`config.mk`:
```
export PLATFORM = asap7
export DESIGN_NAME = fetch_unit
export DESIGN_NICKNAME = d
export VERILOG_FILES = /design/src/rtl/fetch_unit.sv
export SDC_FILE = /design/constraint.sdc
export NUM_CORES = 1
export LEC_CHECK = 0
export BUFFER_PORTS_ARGS = -buffer_cell BUFx2_ASAP7_75t_R
export CORE_ASPECT_RATIO = 2
export CORE_MARGIN = 1
export CORE_UTILIZATION = 40
export CORNER = TC
export DETAILED_ROUTE_END_ITERATION = 7
export PLACE_DENSITY = 0.6
export SYNTH_ARGS = -nofsm -noshare
export SYNTH_HDL_FRONTEND = slang
export SYNTH_SLANG_ARGS = --single-unit
```
`constraint.sdc`:
```
# times in ps, capacitances in fF
create_clock -name clk -period 430 [get_ports clk]
set_clock_uncertainty 5 [all_clocks]
set_input_delay 86 -clock clk [delete_from_list [all_inputs] [get_ports clk]]
set_output_delay 86 -clock clk [all_outputs]
set_load 1 [all_outputs]
```
`src/rtl/fetch_unit.sv`:
```
// fetch_unit: credit-limited in-order instruction fetch with a response FIFO and single-cycle redirect flush.
// Optional feature macro FETCH_ALIGN_CHECK_EN: flag misaligned redirect targets and stall fetch until realigned.
module fetch_unit #(
    parameter logic [31:0] RESET_PC = 32'h0000_0000,
    parameter int          DEPTH    = 4
) (
    input  logic        clk,
    input  logic        rst,
    output logic        imem_req_valid,
    output logic [31:0] imem_req_addr,
    input  logic        imem_req_ready,
    input  logic        imem_rsp_valid,
    input  logic [31:0] imem_rsp_data,
    input  logic        redirect_valid,
    input  logic [31:0] redirect_pc,
    output logic        id_valid,
    input  logic        id_ready,
    output logic [31:0] id_instr,
    output logic [31:0] id_pc,
    output logic [6:0]  id_opcode,
    output logic [2:0]  id_funct3,
    output logic [6:0]  id_funct7,
    output logic        fetch_misalign
);
    localparam int AW = $clog2(DEPTH);
    localparam int CW = AW + 1;
    localparam logic [CW:0] DEPTH_W = (CW + 1)'(DEPTH);

    typedef enum logic [1:0] {BOOT, RUN, FLUSH} state_t;

    state_t        state_reg;
    logic [31:0]   fetch_pc_reg;
    logic [31:0]   rsp_pc_reg;
    logic [CW-1:0] inflight_reg;
    logic [CW-1:0] discard_reg;
    logic [CW-1:0] count_reg;
    logic [AW-1:0] wr_ptr_reg;
    logic [AW-1:0] rd_ptr_reg;
    logic          misalign_reg;
    logic [31:0]   pc_mem [DEPTH];
    logic [31:0]   instr_mem [DEPTH];

    logic [31:0]   target_pc;
    logic          target_misaligned;
    logic          pop;
    logic          push;
    logic          accept;
    logic [CW:0]   credit_used;
    logic [CW-1:0] inflight_dec;

`ifdef FETCH_ALIGN_CHECK_EN
    assign target_pc         = redirect_pc;
    assign target_misaligned = |redirect_pc[1:0];
`else
    logic unused_low_bits;
    assign unused_low_bits   = &{1'b0, redirect_pc[1:0]};
    assign target_pc         = {redirect_pc[31:2], 2'b00};
    assign target_misaligned = 1'b0;
`endif

    assign id_valid     = (count_reg != '0);
    assign pop          = id_valid && id_ready;
    // Slots already promised (buffered + outstanding) minus the one leaving this cycle.
    assign credit_used  = {1'b0, count_reg} + {1'b0, inflight_reg} - (CW + 1)'(pop);
    assign inflight_dec = inflight_reg - CW'(imem_rsp_valid);

    assign imem_req_valid = (state_reg != BOOT) && !redirect_valid && !misalign_reg
                            && (credit_used < DEPTH_W);
    assign imem_req_addr  = fetch_pc_reg;
    assign accept         = imem_req_valid && imem_req_ready;
    assign push           = imem_rsp_valid && !redirect_valid && (discard_reg == '0);

    assign id_instr       = instr_mem[rd_ptr_reg];
    assign id_pc          = pc_mem[rd_ptr_reg];
    assign id_opcode      = id_instr[6:0];
    assign id_funct3      = id_instr[14:12];
    assign id_funct7      = id_instr[31:25];
    assign fetch_misalign = misalign_reg;

    always_ff @(posedge clk) begin
        if (push) begin
            pc_mem[wr_ptr_reg]    <= rsp_pc_reg;
            instr_mem[wr_ptr_reg] <= imem_rsp_data;
        end
    end

    always_ff @(posedge clk) begin
        if (rst) begin
            state_reg    <= BOOT;
            fetch_pc_reg <= RESET_PC;
            rsp_pc_reg   <= RESET_PC;
            inflight_reg <= '0;
            discard_reg  <= '0;
            count_reg    <= '0;
            wr_ptr_reg   <= '0;
            rd_ptr_reg   <= '0;
            misalign_reg <= 1'b0;
        end else if (redirect_valid) begin
            // Everything still outstanding belongs to the old path and must be dropped.
            fetch_pc_reg <= target_pc;
            rsp_pc_reg   <= target_pc;
            inflight_reg <= inflight_dec;
            discard_reg  <= inflight_dec;
            count_reg    <= '0;
            wr_ptr_reg   <= '0;
            rd_ptr_reg   <= '0;
            misalign_reg <= target_misaligned;
            state_reg    <= (inflight_dec != '0) ? FLUSH : RUN;
        end else begin
            if (accept) begin
                fetch_pc_reg <= fetch_pc_reg + 32'd4;
            end
            inflight_reg <= inflight_reg + CW'(accept) - CW'(imem_rsp_valid);
            if (imem_rsp_valid) begin
                if (discard_reg != '0) begin
                    discard_reg <= discard_reg - CW'(1);
                end else begin
                    rsp_pc_reg <= rsp_pc_reg + 32'd4;
                end
            end
            if (push) begin
                wr_ptr_reg <= wr_ptr_reg + AW'(1);
            end
            if (pop) begin
                rd_ptr_reg <= rd_ptr_reg + AW'(1);
            end
            count_reg <= count_reg + CW'(push) - CW'(pop);
            case (state_reg)
                BOOT: state_reg <= RUN;
                FLUSH: begin
                    if ((discard_reg == CW'(1) && imem_rsp_valid) || discard_reg == '0) begin
                        state_reg <= RUN;
                    end
                end
                default: state_reg <= RUN;
            endcase
        end
    end
endmodule

```
==> impl_metrics.csv, run 1 <==
group,metric,value,unit
outcome,status,"complete, no violations",
logic_synthesis,syn_inst,1921,
floorplanning,core_area,578.7,µm²
sta,slew_viol_final,0,
clock_tree,clkTransAtPathRegs,20,ps
logic_synthesis,synth.top_cell.area_share,40.57,%
logic_synthesis,synth_area,233.6,µm²
clock_tree,clk_latency,90,ps
sta,tns,0,ps
clock_tree,cts_tree,"built",
clock_tree,cts_made_buffers,17,
grt,gr-usage-all-layers,8.626,%
sta,finalSetupViolCount,0,
hold_path,whs_endpoint,"instr_mem[2][19]$_DFFE_PP_",
logic_synthesis,synth_warnings,1,
power,combPwrFrac,24.9,%
final_layout,reg.largest.list,"instr_mem (128), pc_mem (120)",
hold_path,holdCritStartpoint,"imem_rsp_data[19]",
routing,ant_nets,0,
final_layout,num-nets-final,2089,
floorplanning,die_w,19.09,µm
critical_path,critPathCaptureType,"primary output",
sta,period_share,98.88,%
grt,grt_max_degree,63,
routing,drt_iter0_drc,352,
logic_synthesis,yosysSeqAreaShare,40.57,%
sta,slew_headroom,43.33,%
routing,totalWireLength,5036,µm
floorplanning,die_area,690.5,µm²
placement,place_congestion,0.5426,
critical_path,crit_chain,"BUFx12f > BUFx12f > OA211x2 > AO21x1 > BUFx2",
routing,vias,16190,
final_layout,area_delta_synth_final,9.749,%
placement,place_inst,2246,
grt,grt_pass1_vias,14720,
run,maxCapViolCount,0,
grt,grt_pass1_wl,7712,µm
hold_path,whs_path_depth,2,
clock_tree,root_buffer,"BUFx8",
final_layout,top_register,"instr_mem",
routing,avgViaCountPerCell,7.104,
floorplanning,ios,186,
power,finalPower,0.002444,W
final_layout,largest_reg_flops,128,
power,p_int,0.001782,W
routing,drt_pass1_iterations,4,
final_layout,regArea,94.81,µm²
grt,grt_overflow_total,0,
routing,wl_per_cell,2.210,µm
sta,tightestPinTransition,181.3,ps
critical_path,path_max_fanout,36,
sta,hold_slack,15.93,ps
critical_path,path_delay_family,"buffers and inverters",
power,leakage,245.7,nW
critical_path,rr_worst_depth,8,
power,ir_drop,3.712,mV
final_layout,fin_util,44.30,%
logic_synthesis,ys_top_cells_by_area,"DFFHQNx1, AO21x1, NAND2x1",
logic_synthesis,syn_area_per_cell,0.1216,µm²
power,clockPowerShare,26.2,%
power,power.density,9531,nW/µm²
critical_path,r2r-end,"imem_req_addr[2]$_SDFFE_PP0P_",
logic_synthesis,yosys.area.top_type,"DFFHQNx1",
final_layout,antenna_cells,0,
sta,final-hold-violation-count,0,
critical_path,r2r_slack,54,ps
power,p_sw_share,27.07,%
critical_path,crit_top_cell,"BUFx12f",
final_layout,multi_input_area,117.3,µm²
floorplanning,rows,126,
clock_tree,clockBufferDepth,3,
final_layout,fill_cells,3048,
routing,drc_errors,0,
placement,hpwl,3419,µm
critical_path,max_stage_delay,73,ps
logic_synthesis,yosysUniqueCellTypes,34,
floorplanning,die_y,36.18,µm
logic_synthesis,synthArstFlopShare,0,%
critical_path,cp_num_buf_inv,3,
sta,rsz0062_at_grt,"yes",
critical_path,slowest_stage,"DFFHQNx3",
logic_synthesis,ys_ff_latch,325,
clock_tree,cts_max_level,1,
critical_path,crit_required,339,ps
critical_path,reg2reg_from,"count_reg[2]$_SDFF_PP0_",
final_layout,stdcell_count,2279,
sta,layout_min_cycle_time,425.2,ps
power,seq_power_share,48.9,%
placement,portBuffers,178,
floorplanning,initial_core_util,40.37,%
logic_synthesis,synth_flop_cell,"DFFHQNx1",
clock_tree,cts_sinks,325,
critical_path,critPathLaunchType,"register",
final_layout,drive_gt1_share,31.23,%
clock_tree,cts_hold_buf,0,
critical_path,criticalPathCategory,"reg -> out",
power,p_sw,0.0006615,W
critical_path,cp_data_arrival_time,334,ps
hold_path,hold_path_class,"in -> reg",
sta,fmax,2352,MHz
-- routing by layer --
metal / vias up / track usage (%) / routed length [µm]
M1: 6532 / - / -
M2: 8896 / 21.07 / 2173
M3: 683 / 17.62 / 2404
M4: 79 / 1.731 / 370
M5: 0 / 1.389 / 88
M6: 0 / 0 / 0
M7: - / 0 / 0
-- metrics by stage --
| stage | setup slack (ps) | instance area (µm²) |
|---|---|---|
| after floorplan | 11.32 | 233.8 |
| after global placement | 47.19 | 248.3 |
| after detailed placement | 47.33 | 248.3 |
| after CTS | 3.773 | 256.0 |
| after global routing | -0.1480 | 256.4 |
| final | 4.819 | 256.4 |
-- cells in the final DEF (no fill, tap or decap), types with 10 or more instances in the layout --
cell type	synthesis	routed
AND2x2	106	106
AND3x1	19	19
AO21x1	306	306
AO32x1	23	23
AOI21x1	54	54
BUFx16f	0	14
BUFx2	165	179
BUFx3	3	39
BUFx6f	2	21
DFFHQNx1	325	323
INVx1	203	202
NAND2x1	176	176
NOR2x1	155	155
OA211x2	79	79
OA21x2	131	131
OR2x2	26	26
OR3x1	53	53
OR4x1	27	27
XNOR2x2	10	10
-- area by class of cell --
type | count | share of cell area [%]
clock inverter | 6 | 0.3128
clock buffer | 23 | 2.497
tie | 5 | 0.08530
multi-input combinational | 1222 | 45.76
tap | 252 | 2.866
sequential | 325 | 36.98
timing repair buffer | 243 | 8.019
inverter | 203 | 3.475
-- logic make-up after synthesis --
| logic type | after synthesis | synth area share [%] |
|---|---|---|
| AO/OA/AOI/OAI | 626 | 26.98 |
| AND/OR/NAND/NOR | 581 | 22.18 |
| buffers and inverters | 373 | 9.187 |
| flip-flops | 325 | 40.57 |
| XOR/XNOR | 13 | 0.8925 |
| adder cells (fa/ha/maj) | 2 | 0.1748 |
| other | 1 | 0.01872 |
-- power groups by stage --
stage          Combinational (W)  Clock, W  Sequential (W)
2_1_floorplan           0.000483         0         0.00122
4_1_cts                 0.000614  0.000651         0.00120
3_5_place_dp            0.000611         0         0.00123
3_3_place_gp            0.000609         0         0.00123
6_report                0.000608  0.000641         0.00120
5_1_grt                 0.000644  0.000675         0.00120
-- synth_stat cells (19+ instances only) --
cell and number:
AND2x2 106, AND3x1 19, AO21x1 306, AO32x1 23, AOI21x1 54, BUFx2 165
DFFHQNx1 325, INVx1 203, NAND2x1 176, NOR2x1 155, OA211x2 79, OA21x2 131
OR2x2 26, OR3x1 53, OR4x1 27
-- worst max path at each step --
stage,from,to,slack (ps),depth (start not counted)
after CTS,register,id_opcode[1],4,6
after floorplan,imem_rsp_valid,count_reg[2]$_SDFF_PP0_,11,11
final,register,id_instr[11],5,5
after global placement,id_ready,imem_req_addr[2]$_SDFFE_PP0P_,47,9
after global routing,register,id_pc[31],-0.1,5
after detailed placement,id_ready,imem_req_addr[2]$_SDFFE_PP0P_,47,9
-- timing repair --
| item | 4_1_cts | 5_1_grt |
|---|---|---|
| setup buffers | 4 | 0 |
| endpoints found under the setup margin | 75 | 29 |
| pin swaps | 0 | 1 |
| cloned | 0 | 0 |
| resized for setup | 1 | 6 |
No activity file was read; power rests on OpenSTA's default activity.
==> run 2: changes to the inputs <==
--- a/config.mk
+++ b/config.mk
@@ -12,6 +12,7 @@
 export CORNER = TC
 export DETAILED_ROUTE_END_ITERATION = 7
 export PLACE_DENSITY = 0.6
+export RECOVER_POWER = 50
 export SYNTH_ARGS = -nofsm -noshare
 export SYNTH_HDL_FRONTEND = slang
 export SYNTH_SLANG_ARGS = --single-unit
==> run 2 against run 1 <==
  * Worst hold slack hardly changed
  * Maximum frequency hardly changed
  * Sequential share of layout area up 0.093 points
  * Flip-flop and latch count unchanged
  * First-iteration DRC count is 4.8% higher
  * Final cell count unchanged
  * Register-to-register slack worse by 26 ps
  * Clock-buffer cell count unchanged
  * Clock power barely moved
  * Sequential power about the same
  * Utilization down 0.11 points
  * Power barely moved
  * Critical endpoint unchanged
==> impl_metrics.csv, run 2 (synthesis gave the netlist of run 1 again) <==
group,metric,value,unit
floorplanning,core_area,578.7,µm²
floorplanning,die_y,36.18,µm
clock_tree,cts_made_buffers,17,
sta,tns,0,ps
routing,vias,16190,
final_layout,top_register,"instr_mem",
clock_tree,cts_sinks,325,
routing,ant_nets,0,
floorplanning,die_w,19.09,µm
clock_tree,cts_hold_buf,0,
placement,place_inst,2246,
sta,finalSetupViolCount,0,
grt,grt_pass1_wl,7712,µm
hold_path,whs_path_depth,2,
final_layout,area_delta_synth_final,9.474,%
sta,fmax,2351,MHz
routing,wl_m2,2165,µm
critical_path,critPathLaunchType,"register",
grt,gr-usage-all-layers,8.626,%
routing,drc_errors,0,
clock_tree,clockBufferDepth,3,
placement,place_congestion,0.5426,
power,clockPowerShare,26.2,%
power,p_sw,0.0006612,W
final_layout,largest_reg_flops,128,
run,maxCapViolCount,0,
clock_tree,clk_latency,90,ps
routing,avgViaCountPerCell,7.102,
grt,grt_overflow_total,0,
final_layout,antenna_cells,0,
sta,final-hold-violation-count,0,
sta,tightestPinTransition,222.9,ps
final_layout,stdcell_count,2279,
critical_path,criticalPathCategory,"reg -> out",
critical_path,path_max_fanout,36,
critical_path,r2r_slack,28,ps
power,combPwrFrac,24.8,%
power,ir_drop,3.701,mV
routing,dr_wl_m4,366,µm
sta,slew_headroom,30.33,%
grt,grt_max_degree,63,
final_layout,fin_util,44.19,%
hold_path,hold_path_class,"in -> reg",
floorplanning,initial_core_util,40.37,%
power,leakage,243.6,nW
critical_path,critPathCaptureType,"primary output",
critical_path,r2r-end,"instr_mem[2][14]$_DFFE_PP_",
grt,grt_pass1_vias,14720,
clock_tree,cts_max_level,1,
critical_path,rr_worst_depth,7,
floorplanning,rows,126,
outcome,status,"complete, no violations",
power,p_int,0.001781,W
routing,drt_pass1_iterations,4,
critical_path,cp_data_arrival_time,334,ps
power,power.density,9550,nW/µm²
final_layout,num-nets-final,2089,
routing,drt_iter0_drc,369,
sta,period_share,98.93,%
sta,slew_viol_final,0,
power,p_sw_share,27.08,%
final_layout,final_common_cell,"DFFHQNx1",
routing,wl_per_cell,2.209,µm
clock_tree,root_buffer,"BUFx8",
placement,hpwl,3419,µm
hold_path,whs_endpoint,"instr_mem[2][19]$_DFFE_PP_",
critical_path,crit_required,339,ps
critical_path,reg2reg_from,"discard_reg[2]$_SDFFE_PP0P_",
final_layout,drive_gt1_share,31.18,%
final_layout,final_cell_mix,"DFFHQNx1, AO21x1, INVx1",
clock_tree,clkTransAtPathRegs,20,ps
final_layout,reg.largest.list,"instr_mem (128), pc_mem (120)",
power,seq_power_share,48.9,%
routing,totalWireLength,5035,µm
final_layout,fill_cells,3056,
clock_tree,cts_tree,"built",
hold_path,holdCritStartpoint,"imem_rsp_data[19]",
routing,wl_m3,2414,µm
floorplanning,ios,186,
sta,rsz0062_at_grt,"yes",
sta,layout_min_cycle_time,425.4,ps
floorplanning,die_area,690.5,µm²
placement,portBuffers,178,
run 2: layer usage:
layer / track usage, % / up-vias / part of all wire [%]
M3: 17.62 / 640 / 48
M2: 21.07 / 8934 / 43
M1: - / 6532 / -
M4: 1.731 / 79 / 7.3
M7: 0 / - / 0
M5: 1.389 / 0 / 1.7
M6: 0 / 0 / 0
run 2: cell type report:
class,instances,area (µm²),area share [%]
Sequential cell,325,94.81,37.08
Timing Repair Buffer,243,19.93,7.794
Tie cell,5,0.2187,0.08552
Inverter,203,8.908,3.483
Tap cell,252,7.348,2.873
Clock inverter,6,0.8019,0.3136
Clock buffer,23,6.401,2.503
Multi-Input combinational cell,1222,117.3,45.87
run 2: worst max-delay path, stage by stage, from the launching register on:
cell      delay (ps)
DFFHQNx3          74
BUFx12f           27
BUFx12f           29
OA211x2           45
AO21x1            24
BUFx2             21
run 2: worst max-delay path by stage:
stage               slack [ps]            from                       endpoint  cells after the start
floorplan                   11  imem_rsp_valid        count_reg[2]$_SDFF_PP0_                     11
global placement            47        id_ready  imem_req_addr[2]$_SDFFE_PP0P_                      9
detailed placement          47        id_ready  imem_req_addr[2]$_SDFFE_PP0P_                      9
CTS                          4        register                   id_opcode[1]                      6
global route              -0.1        register                      id_pc[31]                      5
finish                       5        register                   id_instr[11]                      5
run 2: through the flow:
step	total power (W)	instance area (µm²)	hold WS (ps)	setup slack, ps
6_report	0.002442	255.7	15.92	4.597
5_1_grt	0.002517	255.7	9.541	-0.1480
4_1_cts	0.002462	256.0	9.021	3.773
3_3_place_gp	0.001838	248.3	58.86	47.19
2_1_floorplan	0.001700	233.8	58.64	11.32
3_5_place_dp	0.001840	248.3	59.10	47.33
run 2: power groups by stage:
stage / sequential, W / clock (W) / combinational, W
after floorplan: 0.00122 / 0 / 0.000483
after global placement: 0.00123 / 0 / 0.000609
after detailed placement: 0.00123 / 0 / 0.000611
after CTS: 0.00120 / 0.000651 / 0.000614
after global routing: 0.00120 / 0.000675 / 0.000642
final: 0.00120 / 0.000641 / 0.000606
run 2: what timing repair did:
action	CTS	global route
pin swaps	0	1
setup buffers	4	0
endpoints found under the setup margin	75	29
gates resized for setup	1	6
